$ cat src/rtl/key_led_pkg.sv
`default_nettype none
// ============================================================================
// Module      : key_led_pkg
// Description : Shared widths, mode encodings, key roles and LED pattern
//               generator for the key/LED front-end.
// Revision    : 1.0 - initial release
// ============================================================================
package key_led_pkg;

    localparam int KEY_W = 4;
    localparam int LED_W = 4;

    localparam logic [1:0] MODE_OFF   = 2'd0;
    localparam logic [1:0] MODE_RUN   = 2'd1;
    localparam logic [1:0] MODE_BLINK = 2'd2;
    localparam logic [1:0] MODE_COUNT = 2'd3;

    localparam int KEY_NEXT  = 0;
    localparam int KEY_PREV  = 1;
    localparam int KEY_PAUSE = 2;
    localparam int KEY_CLEAR = 3;

    // RUN and BLINK only look at the low phase bits; COUNT shows all four.
    function automatic logic [LED_W-1:0] led_pattern(input logic [1:0] mode,
                                                     input logic [3:0] phase);
        logic [LED_W-1:0] pat;
        pat = '0;
        case (mode)
            MODE_RUN:   pat = LED_W'(4'b0001 << phase[1:0]);
            MODE_BLINK: pat = phase[0] ? '0 : '1;
            MODE_COUNT: pat = LED_W'(phase);
            default:    pat = '0;
        endcase
        return pat;
    endfunction

endpackage
`default_nettype wire

$ cat src/rtl/key_debounce.sv
`default_nettype none
// ============================================================================
// Module      : key_debounce
// Description : Two-flop synchronizer, shared-counter debounce and press
//               (falling-edge) detection for the active-low key vector.
// Revision    : 1.0 - initial release
// ============================================================================
module key_debounce
    import key_led_pkg::*;
#(
    parameter int DEBOUNCE_CYC = 1_000_000
) (
    input  logic             sys_clk,
    input  logic             sys_rst_n,
    input  logic [KEY_W-1:0] key,
    output logic [KEY_W-1:0] press,
    output logic             key_flag
);

    localparam int                  c_cnt_w = $clog2(DEBOUNCE_CYC);
    localparam logic [c_cnt_w-1:0]  c_load  = c_cnt_w'(DEBOUNCE_CYC - 1);
    localparam logic [c_cnt_w-1:0]  c_one   = c_cnt_w'(1);

    logic [KEY_W-1:0]   r_sync1;
    logic [KEY_W-1:0]   r_key_s;
    logic [KEY_W-1:0]   r_key_s_d;
    logic [c_cnt_w-1:0] r_db_cnt;
    logic [KEY_W-1:0]   r_key_db;
    logic [KEY_W-1:0]   r_key_db_d;
    logic [KEY_W-1:0]   r_press;
    logic               r_key_flag;
    logic [KEY_W-1:0]   w_fall;

    assign w_fall = r_key_db_d & ~r_key_db;

    always_ff @(posedge sys_clk or negedge sys_rst_n) begin
        if (!sys_rst_n) begin
            r_sync1    <= '1;
            r_key_s    <= '1;
            r_key_s_d  <= '1;
            r_db_cnt   <= '0;
            r_key_db   <= '1;
            r_key_db_d <= '1;
            r_press    <= '0;
            r_key_flag <= 1'b0;
        end else begin
            r_sync1   <= key;
            r_key_s   <= r_sync1;
            r_key_s_d <= r_key_s;
            // Any movement on the synchronized vector restarts the window.
            if (r_key_s != r_key_s_d) begin
                r_db_cnt <= c_load;
            end else if (r_db_cnt != '0) begin
                r_db_cnt <= r_db_cnt - c_one;
                if (r_db_cnt == c_one) begin
                    r_key_db <= r_key_s;
                end
            end
            r_key_db_d <= r_key_db;
            r_press    <= w_fall;
            r_key_flag <= |w_fall;
        end
    end

    assign press    = r_press;
    assign key_flag = r_key_flag;

endmodule
`default_nettype wire

$ cat src/rtl/key_led_ctrl.sv
`default_nettype none
// ============================================================================
// Module      : key_led_ctrl
// Description : Key front-end plus mode/pause control, step prescaler,
//               phase counter and registered LED pattern output.
// Revision    : 1.0 - initial release
// ============================================================================
module key_led_ctrl
    import key_led_pkg::*;
#(
    parameter int DEBOUNCE_CYC = 1_000_000,
    parameter int STEP_CYC     = 12_500_000
) (
    input  logic             sys_clk,
    input  logic             sys_rst_n,
    input  logic [KEY_W-1:0] key,
    output logic [LED_W-1:0] led_state,
    output logic [1:0]       mode,
    output logic             key_flag
);

    localparam int                    c_presc_w   = $clog2(STEP_CYC);
    localparam logic [c_presc_w-1:0]  c_presc_max = c_presc_w'(STEP_CYC - 1);
    localparam logic [c_presc_w-1:0]  c_presc_one = c_presc_w'(1);

    logic [KEY_W-1:0]     w_press;
    logic                 w_key_flag;
    logic [1:0]           r_mode;
    logic [1:0]           w_mode_nxt;
    logic                 r_paused;
    logic [c_presc_w-1:0] r_presc;
    logic [3:0]           r_phase;
    logic [LED_W-1:0]     r_led;
    logic                 w_mode_chg;
    logic                 w_clear;
    logic                 w_tick;

    key_debounce #(
        .DEBOUNCE_CYC (DEBOUNCE_CYC)
    ) u_key_debounce (
        .sys_clk   (sys_clk),
        .sys_rst_n (sys_rst_n),
        .key       (key),
        .press     (w_press),
        .key_flag  (w_key_flag)
    );

    // NEXT has priority over PREV when both land in the same accepted vector.
    always_comb begin
        w_mode_nxt = r_mode;
        if (w_key_flag) begin
            if (w_press[KEY_NEXT]) begin
                w_mode_nxt = r_mode + 2'd1;
            end else if (w_press[KEY_PREV]) begin
                w_mode_nxt = r_mode - 2'd1;
            end
        end
    end

    assign w_mode_chg = w_key_flag & (w_press[KEY_NEXT] | w_press[KEY_PREV]);
    assign w_clear    = w_mode_chg | (w_key_flag & w_press[KEY_CLEAR]);
    assign w_tick     = ~r_paused & (r_presc == c_presc_max);

    always_ff @(posedge sys_clk or negedge sys_rst_n) begin
        if (!sys_rst_n) begin
            r_mode   <= MODE_OFF;
            r_paused <= 1'b0;
            r_presc  <= '0;
            r_phase  <= '0;
            r_led    <= '0;
        end else begin
            r_mode <= w_mode_nxt;
            if (w_key_flag && w_press[KEY_PAUSE]) begin
                r_paused <= ~r_paused;
            end
            if (w_clear) begin
                r_presc <= '0;
                r_phase <= '0;
            end else if (!r_paused) begin
                if (w_tick) begin
                    r_presc <= '0;
                    r_phase <= r_phase + 4'd1;
                end else begin
                    r_presc <= r_presc + c_presc_one;
                end
            end
            r_led <= led_pattern(r_mode, r_phase);
        end
    end

    assign led_state = r_led;
    assign mode      = r_mode;
    assign key_flag  = w_key_flag;

endmodule
`default_nettype wire

$ cat config.mk
export PLATFORM = ihp-sg13g2
export DESIGN_NAME = key_led_ctrl
export DESIGN_NICKNAME = d
export VERILOG_FILES = /design/src/rtl/key_led_pkg.sv /design/src/rtl/key_debounce.sv /design/src/rtl/key_led_ctrl.sv
export SDC_FILE = /design/constraint.sdc
export NUM_CORES = 1
export LEC_CHECK = 0
export ABC_AREA = 0
export BUFFER_PORTS_ARGS = -buffer_cell sg13g2_buf_2
export CORE_UTILIZATION = 50
export DETAILED_ROUTE_END_ITERATION = 16
export HOLD_SLACK_MARGIN = 0.05
export PLACE_DENSITY = 0.72
export SYNTH_ARGS = -nofsm -noshare
export SYNTH_HDL_FRONTEND = slang
export SYNTH_SLANG_ARGS = --single-unit
$ cat constraint.sdc
create_clock -name sys_clk -period 1.2 [get_ports sys_clk]
set_input_delay 0.12 -clock sys_clk [delete_from_list [all_inputs] [get_ports sys_clk]]
set_output_delay 0.12 -clock sys_clk [all_outputs]
set_load 0.02 [all_outputs]
### After elaboration in Yosys (flattened, before gate mapping)

Cells that the tools add are included.
W data, S select, Z words.

| word-level totals | value |
|---|---|
| register bits after elaboration | 80 |
| input bits | 6 |
| output and inout bits | 7 |
| word-level logic and storage cells | 56 |

| cells by class | value |
|---|---|
| add/sub/neg operators | 5 |
| eq/ne operators | 7 |
| shift operators | 1 |
| muxes and demuxes | 12 |
| bitwise gates (word level) | 9 |
| reduce and logical (&&, ||, !) cells | 9 |

Operator list:

| operator | number |
|---|---|
| $mux W24 | 3 |
| $mux W20 | 2 |
| $add A24 B1 Y24 const B | 1 |
| $eq A24 B24 Y1 const B | 1 |
| $eq A20 B1 Y1 const B | 1 |
| $reduce_bool A20 Y1 | 1 |
| $sub A20 B1 Y20 const B | 1 |
| $mux W4 | 4 |
| $pmux W4 S3 | 1 |
| $reduce_bool A2 Y1 | 3 |
| $add A4 B1 Y4 const B | 1 |
| $and A4 B4 Y4 | 1 |
| $eq A2 B2 Y1 const B | 2 |
| $mux W2 | 2 |
| $ne A4 B4 Y1 | 1 |
| $not A4 Y4 | 1 |
| $reduce_and A2 Y1 | 2 |
| $reduce_or A4 Y1 | 1 |
| $shl A1 B2 Y4 const A | 1 |
| $and A1 B1 Y1 | 3 |
| $reduce_and A3 Y1 | 1 |
| $add A2 B1 Y2 const B | 1 |
| $eq A2 B1 Y1 const B | 1 |
| $ne A2 B1 Y1 const B | 1 |
| 4 further kinds | 6 |

### Logic depth before layout (Yosys ltp)

Gate-level depths: netlist (run 1).

| depth | value |
|---|---|
| depth after elaboration | 5 |
| mapped depth | 7 |
| gate-level depth less buffers | 5 |

### By module

A second synthesis (run 1) with hierarchy kept.

| second synthesis, totals | value |
|---|---|
| cells, all modules | 331 |
| area total of the unflattened synthesis | 6497.3 um^2 |

By module, submodules not included:

| module | instances | cells each | area an instance (um^2) | seq. area each (um^2) |
|---|---|---|---|---|
| key_debounce | 1 | 145 | 3278.6 | 2204.5 |
| key_led_ctrl | 1 | 186 | 3218.7 | 1714.6 |

### Least setup slack after synthesis (run 1)

No wires, ideal clock.

| path | value |
|---|---|
| path kind | register -> register |
| start | register r_paused |
| end | register r_phase[3] |
| library setup time | 117 ps |
| arrival | 1018 ps |
| required time | 1083 ps |
| slack | 65 ps |
| stages on the path, launching flop included | 6 |
| path buffers | 0 |
| period minus slack after synthesis | 1135 ps |
| cell sequence | dfrbpq_1 -> nand3b_1 -> nor2_2 -> nand4_1 -> or4_1 -> nand2_1 |

| on the way | value |
|---|---|
| longest elaborated chain between the ends | 4 |
| elaborated cells on any way between the ends | 5 |
| classes of those cells | 1 x eq/ne; 2 x bitwise; 2 x reduce/logical |

Ends and longest elaborated chain:

| what | RTL line | RTL |
|---|---|---|
| start, declared | key_led_ctrl.sv:30 | `logic r_paused;` |
| start signal, assigned | key_led_ctrl.sv:74 | `r_paused <= ~r_paused;` |
| $not A1 Y1 | key_led_ctrl.sv:62 | `assign w_tick = ~r_paused & (r_presc == c_presc_max);` |
| $and A1 B1 Y1 | key_led_ctrl.sv:62 |  |
| $reduce_bool A2 Y1 (no source line) | -- |  |
| $reduce_and A2 Y1 (no source line) * | -- |  |
| end signal, assigned | key_led_ctrl.sv:82 | `r_phase <= r_phase + 4'd1;` |
| end, declared | key_led_ctrl.sv:32 | `logic [3:0] r_phase;` |

Mark *: on every way between the ends. The rest lies on a longest branch, timed or not.
A chain may end at the register's enable or synchronous reset.

### Worst setup path after layout (run 1)

| path | value |
|---|---|
| start | register r_presc[6] |
| end | register r_presc[17] |

| on the way | value |
|---|---|
| longest elaborated chain between the ends | 5 |
| elaborated cells on any way between the ends | 6 |
| classes of those cells | 1 x add/sub; 1 x eq/ne; 3 x mux; 1 x bitwise |

Ends and longest elaborated chain:

| what | RTL line | RTL |
|---|---|---|
| start, declared | key_led_ctrl.sv:31 | `logic [c_presc_w-1:0] r_presc;` |
| start signal, assigned | key_led_ctrl.sv:84 | `r_presc <= r_presc + c_presc_one;` |
| parallel branches: the longest is 2 deep, another holds $add A24 B1 Y24 | -- |  |
| $mux W24 * | key_led_ctrl.sv:80 | `if (w_tick) begin` |
| $mux W24 * | key_led_ctrl.sv:79 | `end else if (!r_paused) begin` |
| $mux W24 * | key_led_ctrl.sv:76 | `if (w_clear) begin` |

Every way passes the cells marked *. The select of a mux whose other input is x is not followed.

==> flow_results.org, run 1 <==
** Run status
- The run finished, with violations left.
- The final reports fail on max-fanout violations.

** STA
- Number of max-fanout violations in the final report :: 1
- Shortest clock period the worst path allows after layout :: roughly 1.2 ns
- For this run, the top clock speed supported by timing is 863 MHz.
- Worst-Margin Slew :: 0.215 ns
- Setup TNS :: 0 ns
- Worst clock skew on the final layout :: 0.00291 ns
- Post-route clock period utilization :: 96.5%
- Setup violations remaining at the end of the flow were counted as 0.
- Slew headroom :: between 90 and 100%
- The count of final max-slew check failures came to 0.
- The count of final hold-check violations was 0.

** Layout
- 0 antenna diodes ended up in the layout.
- Final cell utilization of the core :: 60.6%
- Net count of the finished layout :: 425
- With fillers left out, the area of the finished cells amounts to ~7600 µm².
- Layout area overhead :: 15.3%
- Share of post-route cells with drive strength above 1 :: 17.0%

** Yosys
- Register area share after synthesis :: about three fifths
- Dominant combinational cell family by area after synthesis :: simple AND/OR/NAND/NOR gates
- Post-Syn Area per Cell :: around 19 µm²
- The number of different library cells used by synthesis comes to 32.
- Counting flops and latches in the post-synthesis netlist gives 80.
- Netlist Area Pre-Place :: 6550 µm²
- The share of synthesized area in the top cell type comes to 59.8%.
- For this run, the number of Yosys warnings is 1.
- Of all cell types, the one taking the most synthesized area is sg13g2_dfrbpq_1.
- Share of cell area taken by muxes after synthesis :: 1.69%
- In the post-synthesis netlist, the biggest area contributors are sg13g2_dfrbpq_1, sg13g2_nor2_1, sg13g2_xor2_1, sg13g2_xnor2_1, sg13g2_o21ai_1.
- Synthesis produced 341 cells.
- Synthesized netlist net count :: 347
- In the post-synthesis netlist, the cell with the most instances is sg13g2_dfrbpq_1.
- Cell types with the highest counts after synthesis :: sg13g2_dfrbpq_1, sg13g2_nor2_1, sg13g2_nand2_1
- The synthesized netlist devotes roughly 6.1% of its cell area to compound gates.
- Summing the areas of all xor and xnor instances in the mapped netlist gives 6.64% of the synthesized area.
- For this run, the leading register cell type out of synthesis is sg13g2_dfrbpq_1.
- Of the total synthesized cell area, the portion taken by AND, OR, NAND and NOR gates is between 20% and 30%.

** Detailed routing
- After detailed routing, the wire length on Metal2 is 5.45 mm.
- After the first detailed-routing iteration, the DRC count stood at 168.
- Number of nets with antenna violations after routing :: 0
- Wire segments on Metal4 add up to 214 µm in the final route.
- Metal3 wirelength from detailed routing :: 3.65 mm
- Routed wire per std cell :: 22.3 µm
- For this run, design rule violations remaining after detail routing come to 0.
- Summing over every cut layer, the via total after detailed routing is 2586.
- Vias per std cell :: slightly above 6
- The routed design has around 9.3 mm of wire.
- For this run, the detailed router's first-pass iteration total came to 4.

** Setup path
- Kind of start point of the critical path :: flip-flop
- Worst setup path endpoint :: r_presc[17]
- At the worst endpoint, the arrival time is 1.37 ns.
- Required arrival time at the worst endpoint :: 1.41 ns
- The worst setup path is captured at a flip-flop.
- Measured in cells, the most critical reg-to-reg path has a length of 5.
- The largest single stage delay on the critical path is 0.23 ns.
- Timing startpoint of the critical path :: r_presc[6]
- Crit-path max FO :: 5
- Cell with the largest stage delay on the worst path :: sg13g2_dfrbpq_1
- Critical register-to-register path startpoint :: r_presc[6]
- Endpoint of the lowest-slack register-to-register path :: r_presc[17]
- Flop2flop setup slack :: between 0.04 and 0.05 ns
- Worst Setup Path Type :: flip-flop to flip-flop
- Critical Path, Cell by Cell :: and4_1, nand4_1, nor4_2, xnor2_1, nor2_1

** Floorplan
- Across the placement rows, the number of tap cells is 0.
- 13 I/O pins were placed.
- DIE HEIGHT :: 149 µm
- Row generation in the floorplan step produced 29 rows.
- In this run the standard cell core region covers 12500 µm².
- The floorplan step defined a die boundary enclosing 22300 µm².
- Initial Util :: 52.6%
- The die is between 100 and 150 µm wide.

** CTS
- After clock tree synthesis, the clock-pin slew on the worst setup and hold paths is 0.03 ns.
- Root cell of the clock tree :: sg13g2_buf_4
- Number of buffers added by the clock tree synthesis step :: 17
- The clock net in this run drives a total of 80 sinks.
- Number of buffers on the longest clock path :: 2
- TritonCTS built the clock tree.
- Later-pin clock latency in the skew report :: 0.33 ns
- The H-tree was split into 4 levels.

** GRT
- The first global-routing pass estimated 15.2 mm of wire.
- The number of global-route vias before repair was between 2000 and 3000.
- The initial antenna violation count was 0.
- Pin count of the biggest net entering global routing :: 17
- Global routing consumed, over all layers together, 5.95% of the routing resources.
- The total overflow left after global routing is 0.

** Power
- VDD sags by at most 0.00622 V.
- Power spread over the standard cell area amounts to 697 nW/µm².
- Leakage power :: 352 nW
- Power comes to between 5 and 6 mW.

** Placed design
- Detailed placement ended at an HPWL of 6.52 mm.
- Area after DPL :: between 6000 and 7000 µm²
- At the end of routability-driven placement, the weighted congestion stood at 0.476.
- Number of buffer cells added on primary ports :: 12

** Min path
- The worst hold path belongs to the class flip-flop to flip-flop.

** Job
- Max-capacitance violation count :: 0
layer usage:
layer / track usage (%) / vias to the layer above / share of wire, %
Metal4: 0.0619 / 0 / 2.3
Metal1: - / 1395 / -
Metal3: 8.73 / 48 / 39
Metal5: 0 / - / 0
Metal2: 15.8 / 1143 / 58
how the worst min path moves through the flow:
stage	from	endpoint	depth (start not counted)
finish	u_key_debounce.r_sync1[3]	u_key_debounce.r_key_s[3]	0
CTS	u_key_debounce.r_sync1[1]	u_key_debounce.r_key_s[1]	0
global route	u_key_debounce.r_sync1[2]	u_key_debounce.r_key_s[2]	0
detailed placement	u_key_debounce.r_sync1[3]	u_key_debounce.r_key_s[3]	0
floorplan	key[0]	u_key_debounce.r_sync1[0]	1
global placement	u_key_debounce.r_sync1[0]	u_key_debounce.r_key_s[0]	0
where the power goes:
part           internal [mW]  switching (mW)
registers               3.54         0.00728
logic                 0.0322          0.0493
clock network           1.00           0.627
total                   4.58           0.684
kinds of logic (layout without fill, tap and decap cells):
family | after synthesis | after routing
AND/OR/NAND/NOR | 157 | 157
flip-flops | 80 | 80
AO/OA/AOI/OAI | 42 | 42
XOR/XNOR | 30 | 30
buffers and inverters | 26 | 102
multiplexers | 6 | 6
registers in the layout (all words and copies together), names as in the netlist:
signal / count
r_presc: 24
u_key_debounce.r_db_cnt: 20
led_state: 4
r_phase: 4
u_key_debounce.press: 4
u_key_debounce.r_key_db: 4
u_key_debounce.r_key_db_d: 4
u_key_debounce.r_key_s: 4
u_key_debounce.r_key_s_d: 4
u_key_debounce.r_sync1: 4
mode: 2
r_paused: 1
u_key_debounce.key_flag: 1
through the flow:
step,hold slack (ns),std cells,worst slack [ns]
6_report,0.194,417,0.0419
5_1_grt,0.199,417,-0.0392
4_1_cts,0.195,408,0.00266
3_5_place_dp,0.186,386,0.0266
3_3_place_gp,0.185,386,0.0431
2_1_floorplan,0.171,341,0.0647
cell usage in the layout, fill, tap and decap left out, types with 15 or more instances in the layout:
master / n
sg13g2_inv_1: 16
sg13g2_nand2_1: 22
sg13g2_dfrbpq_1: 75
sg13g2_xor2_1: 16
sg13g2_nor2_1: 34
sg13g2_buf_8: 19
sg13g2_o21ai_1: 20
sg13g2_buf_1: 32
sg13g2_buf_2: 27
sg13g2_a21oi_1: 15
sg13g2_nand4_1: 15
worst max-delay path, delay by kind of cell, from the launching register on:
kind,cells,cell delay (ns)
simple gates,4,0.68
flops,1,0.23
xor+xnor,1,0.13
final cells by class:
class,count,area (µm²)
fill,625,4920
inverter,17,94.3
multi-input combinational,235,2490
clock buffer,17,392
timing repair buffer,68,644
sequential,80,3930
repair_timing:
action | CTS | global route
hold endpoints to repair | 7 | 0
pin swaps | 1 | 18
hold buffers | 5 | 0
setup endpoints to repair | 3 | 40
setup buffers | 0 | 9
resized for setup | 0 | 22
No activity file was read; power rests on OpenSTA's default activity.
==> inputs of run 2 (changes only) <==
--- a/config.mk
+++ b/config.mk
@@ -9,8 +9,8 @@
 export BUFFER_PORTS_ARGS = -buffer_cell sg13g2_buf_2
 export CORE_UTILIZATION = 50
 export DETAILED_ROUTE_END_ITERATION = 16
-export HOLD_SLACK_MARGIN = 0.05
-export PLACE_DENSITY = 0.72
+export HOLD_SLACK_MARGIN = 0.1
+export PLACE_DENSITY = 0.69
 export SYNTH_ARGS = -nofsm -noshare
 export SYNTH_HDL_FRONTEND = slang
 export SYNTH_SLANG_ARGS = --single-unit
==> constraint.sdc (replaced) <==
create_clock -name sys_clk -period 1.3 [get_ports sys_clk]
set_input_delay 0.13 -clock sys_clk [delete_from_list [all_inputs] [get_ports sys_clk]]
set_output_delay 0.13 -clock sys_clk [all_outputs]
set_load 0.02 [all_outputs]
==> flow_results.org, run 2 (synthesized netlist as in run 1, its figures left out) <==
** Layout
- r_presc holds more flip-flops than any other register.
- Layout area overhead :: 12.9%
- The library cell used most frequently in the layout, excluding fill and tap cells, is sg13g2_dfrbpq_1.
- In the layout the commonest cells are sg13g2_dfrbpq_1, sg13g2_nor2_1, sg13g2_buf_1.
- Net count of the finished layout :: 415 (-2.4%)
- In the final layout, the registers with the most flip-flops are r_presc x24, u_key_debounce.r_db_cnt x20.
- Number of antenna diodes :: 0 (unchanged)
- Non-Filler Instances :: 407 (-2.4%)
- The number of flip-flops in the largest register came to 24 (unchanged).
- The ratio of cells with drive above 1 in the final layout is 13.3% (-3.8 points).

** STA
- The transition time of the tightest slew-check pin is 0.252 ns (+0.0369 ns).
- Shortest clock period the worst path allows after layout :: 1.19 ns (+0.0321 ns)
- RSZ-0062 raised after global routing :: yes
- The portion of the clock cycle consumed by the worst path in the final layout is 91.6% (-5.0 points).
- The number of failing setup endpoints in the final timing report was 0 (unchanged).
- The worst max-slew margin expressed relative to the limit came to 89.9% (-1.5 points).
- The max-fanout violation count is 1 (unchanged).
- Final-report max-slew violation count :: 0 (unchanged)
- Final worst-path setup slack :: 0.110 ns (+0.0679 ns)
- Final Hold Vio Count :: 0 (unchanged)
- Peak Freq :: 840 MHz (-2.7%)
- Worst clock skew on the final layout :: 0.00673 ns (+0.00382 ns)

** Floorplan
- The tap cell instance count is 0 (unchanged).
- The die outline width came to 149 µm (unchanged).
- Total number of placement rows :: 29 (unchanged)
- The area of the die came to 22300 µm² (unchanged).
- The overall die height was 149 µm (unchanged).
- The effective utilization at floorplan is 52.6% (unchanged).
- The core area is 12500 µm² (unchanged).
- Number of I/O pins :: 13 (unchanged)

** Setup path
- Worst Setup Path Type :: flip-flop to flip-flop
- Required arrival time at the worst endpoint :: 1.51 ns (+0.10 ns)
- CP arrival :: 1.40 ns (+0.03 ns)
- Crit-path max FO :: 5 (unchanged)
- Stage delay of the slowest cell on the critical path :: 0.22 ns (about the same)
- The count of buffer and inverter cells on the critical path was 1 (+1).
- The slowest stage of the critical path belongs to the cell sg13g2_and4_1.
- In this design, the largest share of critical-path delay is due to simple AND/OR/NAND/NOR gates.
- The worst setup path is launched from a flip-flop.
- The critical path goes through nor3_1, buf_1, and2_1, and4_1, mux2_1, nand2_1.
- Critical path endpoint category :: flip-flop

** Detailed routing
- Total wirelength of the detailed-routed design :: 9.06 mm (-2.7%)
- The residual antenna-violating net count after detailed routing was 0 (unchanged).
- Routed wire per std cell :: 22.3 µm (-0.35%)
- The first-iteration detailed-routing DRC count is 157 (-6.5%).
- Length of the first detailed-routing pass in iterations :: 5 (+1)
- Via Count :: 2580 (-0.23%)
- The DRC violation count after routing is 0 (unchanged).
- The detail-routed via count per cell came to 6.34 (+2.2%).

** Placed design
- The placed cell count came to 379 (-1.8%).
- The half-perimeter wire length after placement came to 6.55 mm (+0.55%).
- Pre-CTS setup slack :: 0.0541 ns (+0.0275 ns)
- Final GP Congestion :: 0.465 (-2.3%)
- Number of buffer cells added on primary ports :: 12 (unchanged)

** Job
- The max-capacitance violation count came to 0 (unchanged).

** Power
- P per Cell Area :: 658 nW/µm² (-5.6%)
- Leakage power :: 362 nW (+2.7%)
- Total Power :: 4.87 mW (-7.5%)
- The maximum vdd ir drop came to 0.00484 V (-22%).

** GRT
- Overall track demand over capacity in global routing :: 6.08% (+0.13 points)
- Wire length of the first global-routing pass :: 15.5 mm (+2.0%)
- Aggregate global routing overflow :: 0 (unchanged)
- Number of global-route vias before repair :: 2655 (+2.8%)
- Number of antenna violations at the first check in global routing :: 0 (unchanged)
- The largest net degree at the start of global routing was 17 (unchanged).

** Run status
- The flow ran to the end, but the final reports show violations.
- The checks that failed: max-fanout violations.

** CTS
- The total number of clock tree sinks came to 80 (unchanged).
- The number of buffers added by the clock tree synthesis step came to 17 (unchanged).
- The number of H-tree branching levels was 4 (unchanged).
- The buffer depth of the longest clock path came to 2 (unchanged).
- The clock latency reported for the late side of the worst-skew pair came to 0.33 ns (about the same).
- TritonCTS built the clock tree.
- The clock-pin transition on the worst setup and hold timing paths is 0.03 ns (about the same).
- CTS placed an instance of sg13g2_buf_4 at the clock tree root.

** Min path
- Tightest Hold Check Type :: flip-flop to flip-flop
-- run 2: changes by cell type in the layout (fill, tap and decap cells not counted), sizes merged --
cell,previous run,this run
buf,80,70
-- run 2: cell type report --
cell class | count | area (µm²)
clock buffer | 17 | 392
fill | 608 | 5070
inverter | 17 | 92.5
sequential | 80 | 3920
timing repair buffer | 58 | 521
multi-input combinational | 235 | 2470
-- run 2: where the power goes --
part / internal [mW] / switching, mW / total, mW
registers: 3.27 / 0.00701 / 3.28
logic: 0.0271 / 0.0449 / 0.0721
clock network: 0.926 / 0.592 / 1.52
-- run 2: timing repair --
action / CTS / global route
setup buffers: 0 / 6
hold buffers: 5 / 0
setup endpoints to repair: 0 / 17
endpoints found under the hold margin: 7 / 0
resized for setup: 0 / 7
-- run 2: routing by layer --
metal	routed length, µm	share of wire [%]	global-route usage (%)
Metal2	5000	55	15.4
Metal3	3820	42	9.48
Metal4	240	2.6	0.144
Metal5	0	0	0
-- run 2: worst paths after layout --
kind	startpoint	end	slack (ns)	cells after the start
max	u_key_debounce.r_db_cnt[8]	u_key_debounce.r_db_cnt[17]	0.11	6
min	u_key_debounce.r_sync1[2]	u_key_debounce.r_key_s[2]	0.19	0
max reg2reg	u_key_debounce.r_db_cnt[8]	u_key_debounce.r_db_cnt[17]	0.11	6
min reg2reg	u_key_debounce.r_sync1[2]	u_key_debounce.r_key_s[2]	0.19	0
max in group asynchronous	sys_rst_n	u_key_debounce.r_db_cnt[18]	0.47	4
min in group asynchronous	sys_rst_n	u_key_debounce.r_sync1[3]	0.40	2
-- run 2: through the flow --
step           instance area [µm²]  utilization, %  hold WS, ns  setup TNS (ns)
6_report                      7400            59.3        0.191               0
3_3_place_gp                  6850            54.9        0.184               0
3_5_place_dp                  6850            54.9        0.186               0
2_1_floorplan                 6550               -        0.181               0
4_1_cts                       7320            58.7        0.193               0
5_1_grt                       7400            59.3        0.192        -0.00272
==> inputs of run 3 (changes only) <==
--- a/config.mk
+++ b/config.mk
@@ -6,7 +6,7 @@
 export NUM_CORES = 1
 export LEC_CHECK = 0
 export ABC_AREA = 0
-export BUFFER_PORTS_ARGS = -buffer_cell sg13g2_buf_2
+export BUFFER_PORTS_ARGS = -buffer_cell sg13g2_buf_4
 export CORE_UTILIZATION = 50
 export DETAILED_ROUTE_END_ITERATION = 16
 export HOLD_SLACK_MARGIN = 0.1
==> flow_results.org, run 3 (synthesized netlist as in run 1, its figures left out) <==
** Setup path
- The maximum fanout along the worst path is 7 (+2).
- In this run the critical register-to-register path is captured at u_key_debounce.r_db_cnt[17].
- Worst Setup Path Type :: flip-flop to flip-flop
- Reg2reg path depth :: 5 (-1)
- The kind of cell with the highest combined delay along the critical path is simple AND/OR/NAND/NOR gates.
- The data arrival time of the critical path came to 1.41 ns (about the same).
- The slowest stage of the critical path belongs to the cell sg13g2_and4_1.
- The longest individual stage delay on the worst path was 0.26 ns (+0.04 ns).
- The worst-case register-to-register setup slack is 0.10 ns (about the same).
- The critical path goes through nor4_2, and2_1, and4_1, mux2_1, nand2_1.
- In this run the critical register-to-register path is launched from u_key_debounce.r_db_cnt[2].
- The required time of the worst setup path was 1.51 ns (about the same).
- Kind of start point of the critical path :: flip-flop
- The worst setup path is captured at a flip-flop.
- Buf+Inv Stages, Crit Path :: 0 (-1)

** Floorplan
- The effective utilization at floorplan came to 52.6% (unchanged).
- The core area is 12500 µm² (unchanged).
- The die outline width is 149 µm (unchanged).
- The area of the die is 22300 µm² (unchanged).
- The number of primary I/O pins came to 13 (unchanged).
- The cell row count came to 29 (unchanged).
- The tap cell instance count is 0 (unchanged).
- DIE HEIGHT :: 149 µm (unchanged)

** Detailed routing
- The DRC violation count after routing is 0 (unchanged).
- Total wirelength of the detailed-routed design :: 8.57 mm (-5.4%)
- Metal3 wirelength from detailed routing :: 3.43 mm (-10%)
- Length of the first detailed-routing pass in iterations :: 5 (unchanged)
- The wire length on Metal4 was 283 µm (+18%).
- The residual antenna-violating net count after detailed routing was 0 (unchanged).
- The first-iteration detailed-routing DRC count came to 176 (+12%).
- Via Count :: 2478 (-4.0%)
- The wire length per cell was 21.4 µm (-3.8%).
- Vias per std cell :: 6.20 (-2.3%)
- The length of routed wiring on Metal2 was 4.85 mm (-3.0%).

** Layout
- Flip-flop count of the largest register after layout :: 24 (unchanged)
- Net count of the finished layout :: 408 (-1.7%)
- More flip-flops sit in one register than any other, and that register is r_presc.
- Commonest cells after routing, fill and taps aside :: sg13g2_dfrbpq_1, sg13g2_nor2_1, sg13g2_buf_1
- Share of post-route cells with drive strength above 1 :: 12.0% (-1.3 points)
- Registers with the highest flip-flop counts :: r_presc x24, u_key_debounce.r_db_cnt x20
- The post-route core utilization is 59.3% (-0.073 points).
- Leaving out fill and tap cells, the most frequent cell in the layout is sg13g2_dfrbpq_1.
- Number of antenna diodes :: 0 (unchanged)
- Layout area overhead :: 12.8%

** STA
- Number of max-fanout violations in the final report :: 1 (unchanged)
- The minimum clock period after layout is 1.20 ns (+0.00492 ns).
- The transition time of the tightest slew-check pin came to 0.227 ns (-0.0253 ns).
- RSZ-0062 raised after global routing :: no
- The achievable clock frequency is 837 MHz (-0.41%).
- Final-report setup violation count :: 0 (unchanged)
- The sum of negative setup slack came to 0 ns (unchanged).
- Slew headroom :: 90.9% (+1.0 points)
- The maximum clock skew at final layout is 0.00482 ns (-0.00191 ns).
- Post-route clock period utilization :: 91.9% (+0.38 points)
- The count of final hold-check violations is 0 (unchanged).
- The count of final max-slew check failures was 0 (unchanged).

** Run status
- Run status :: finished with violations
- The checks that failed: max-fanout violations.

** CTS
- Root cell of the clock tree :: sg13g2_buf_4
- The total number of clock tree sinks was 80 (unchanged).
- TritonCTS built the clock tree.
- The number of buffers added by the clock tree synthesis step was 17 (unchanged).
- Number of buffers on the longest clock path :: 2 (unchanged)
- The number of H-tree branching levels was 4 (unchanged).
- The clock latency reported for the late side of the worst-skew pair was 0.33 ns (about the same).
- The clock-pin transition on the worst setup and hold timing paths was 0.03 ns (about the same).

** GRT
- Number of antenna violations at the first check in global routing :: 0 (unchanged)
- Overall track demand over capacity in global routing :: 5.73% (-0.35 points)
- The largest net degree at the start of global routing came to 17 (unchanged).
- The overall overflow remaining after global route is 0 (unchanged).
- The wire length of the first global-routing pass came to 14.7 mm (-5.6%).
- Number of global-route vias before repair :: 2507 (-5.6%)

** Power
- The combinational cell fraction of total power came to 1.5% (about the same).
- Share of total power in the clock network :: 31.2% (about the same)
- Peak ir drop on the vdd network :: 0.00402 V (-17%)
- P per Cell Area :: 658 nW/µm² (about the same)
- The leakage power of the design came to 364 nW (+0.46%).
- The part of the power in registers was 67.3% (about the same).
- Internal power contribution :: 4.22 mW (about the same)
- Switching power :: 640 µW (-0.65%)
- The switching share of power came to 13.2% (-0.082 points).

** Min path
- The path class of the tightest hold or removal check is flip-flop to flip-flop.
- Start point of the worst hold path :: u_key_debounce.r_sync1[0]
- Hold-critical path depth :: 0 (unchanged)
- The path with the worst hold slack has its endpoint at u_key_debounce.r_key_s[0].

** Placed design
- Number of buffer cells added on primary ports :: 12 (unchanged)
- Final GP Congestion :: 0.470 (+1.1%)
- The half-perimeter wire length after placement came to 6.27 mm (-4.3%).

** Job
- Max-capacitance violation count :: 0 (unchanged)
run 3: worst register-to-register path: cells and delay by family (launching register included):
family | cells | stage delay (ns)
and+or+nand+nor | 4 | 0.68
muxes | 1 | 0.19
DFF | 1 | 0.20
run 3: final cells by class:
class	instances	area (µm²)
fill	616	5080
clock buffer	17	392
multi-input combinational	235	2470
timing repair buffer	51	517
sequential	80	3920
inverter	17	92.5
run 3: what timing repair did:
action | in CTS | in global routing
endpoints found under the hold margin | 6 | 0
setup buffers | 0 | 1
hold buffers | 5 | 0
endpoints found under the setup margin | 0 | 14
resized for setup | 0 | 4
run 3: layer usage:
metal,up-vias,part of all wire (%),global-route usage [%]
Metal2,1063,57,15.1
Metal3,52,40,8.54
Metal5,-,0,0
Metal1,1363,-,-
Metal4,0,3.3,0
run 3: metrics by stage:
| stage | hold slack (ns) | setup WS (ns) | total power, mW | std cells | cell area [µm²] |
|---|---|---|---|---|---|
| after floorplan | 0.181 | 0.165 | 3.32 | 341 | 6550 |
| after global placement | 0.184 | 0.104 | 3.37 | 377 | 6890 |
| after detailed placement | 0.186 | 0.0754 | 3.37 | 377 | 6890 |
| after CTS | 0.196 | 0.0638 | 4.90 | 399 | 7360 |
| after global routing | 0.198 | 0.00622 | 5.00 | 400 | 7390 |
| final | 0.194 | 0.105 | 4.87 | 400 | 7390 |
run 3: how the worst max path moves through the flow:
| stage | start | to | slack [ns] | cells past startpoint |
|---|---|---|---|---|
| 2_1_floorplan | r_paused | r_phase[3] | 0.16 | 5 |
| 3_3_place_gp | u_key_debounce.r_db_cnt[13] | u_key_debounce.r_key_db[0] | 0.10 | 4 |
| 3_5_place_dp | u_key_debounce.r_db_cnt[13] | u_key_debounce.r_key_db[0] | 0.08 | 4 |
| 4_1_cts | u_key_debounce.r_db_cnt[13] | u_key_debounce.r_key_db[2] | 0.06 | 4 |
| 5_1_grt | u_key_debounce.r_db_cnt[2] | u_key_debounce.r_db_cnt[15] | 0.006 | 6 |
| 6_report | u_key_debounce.r_db_cnt[2] | u_key_debounce.r_db_cnt[17] | 0.10 | 5 |
run 3: power groups by stage:
stage | Sequential, mW | Clock (mW) | Combinational (mW)
floorplan | 3.31 | 0 | 0.0123
global placement | 3.31 | 0 | 0.0632
detailed placement | 3.31 | 0 | 0.0647
CTS | 3.28 | 1.55 | 0.0740
global route | 3.27 | 1.64 | 0.0804
finish | 3.28 | 1.52 | 0.0726
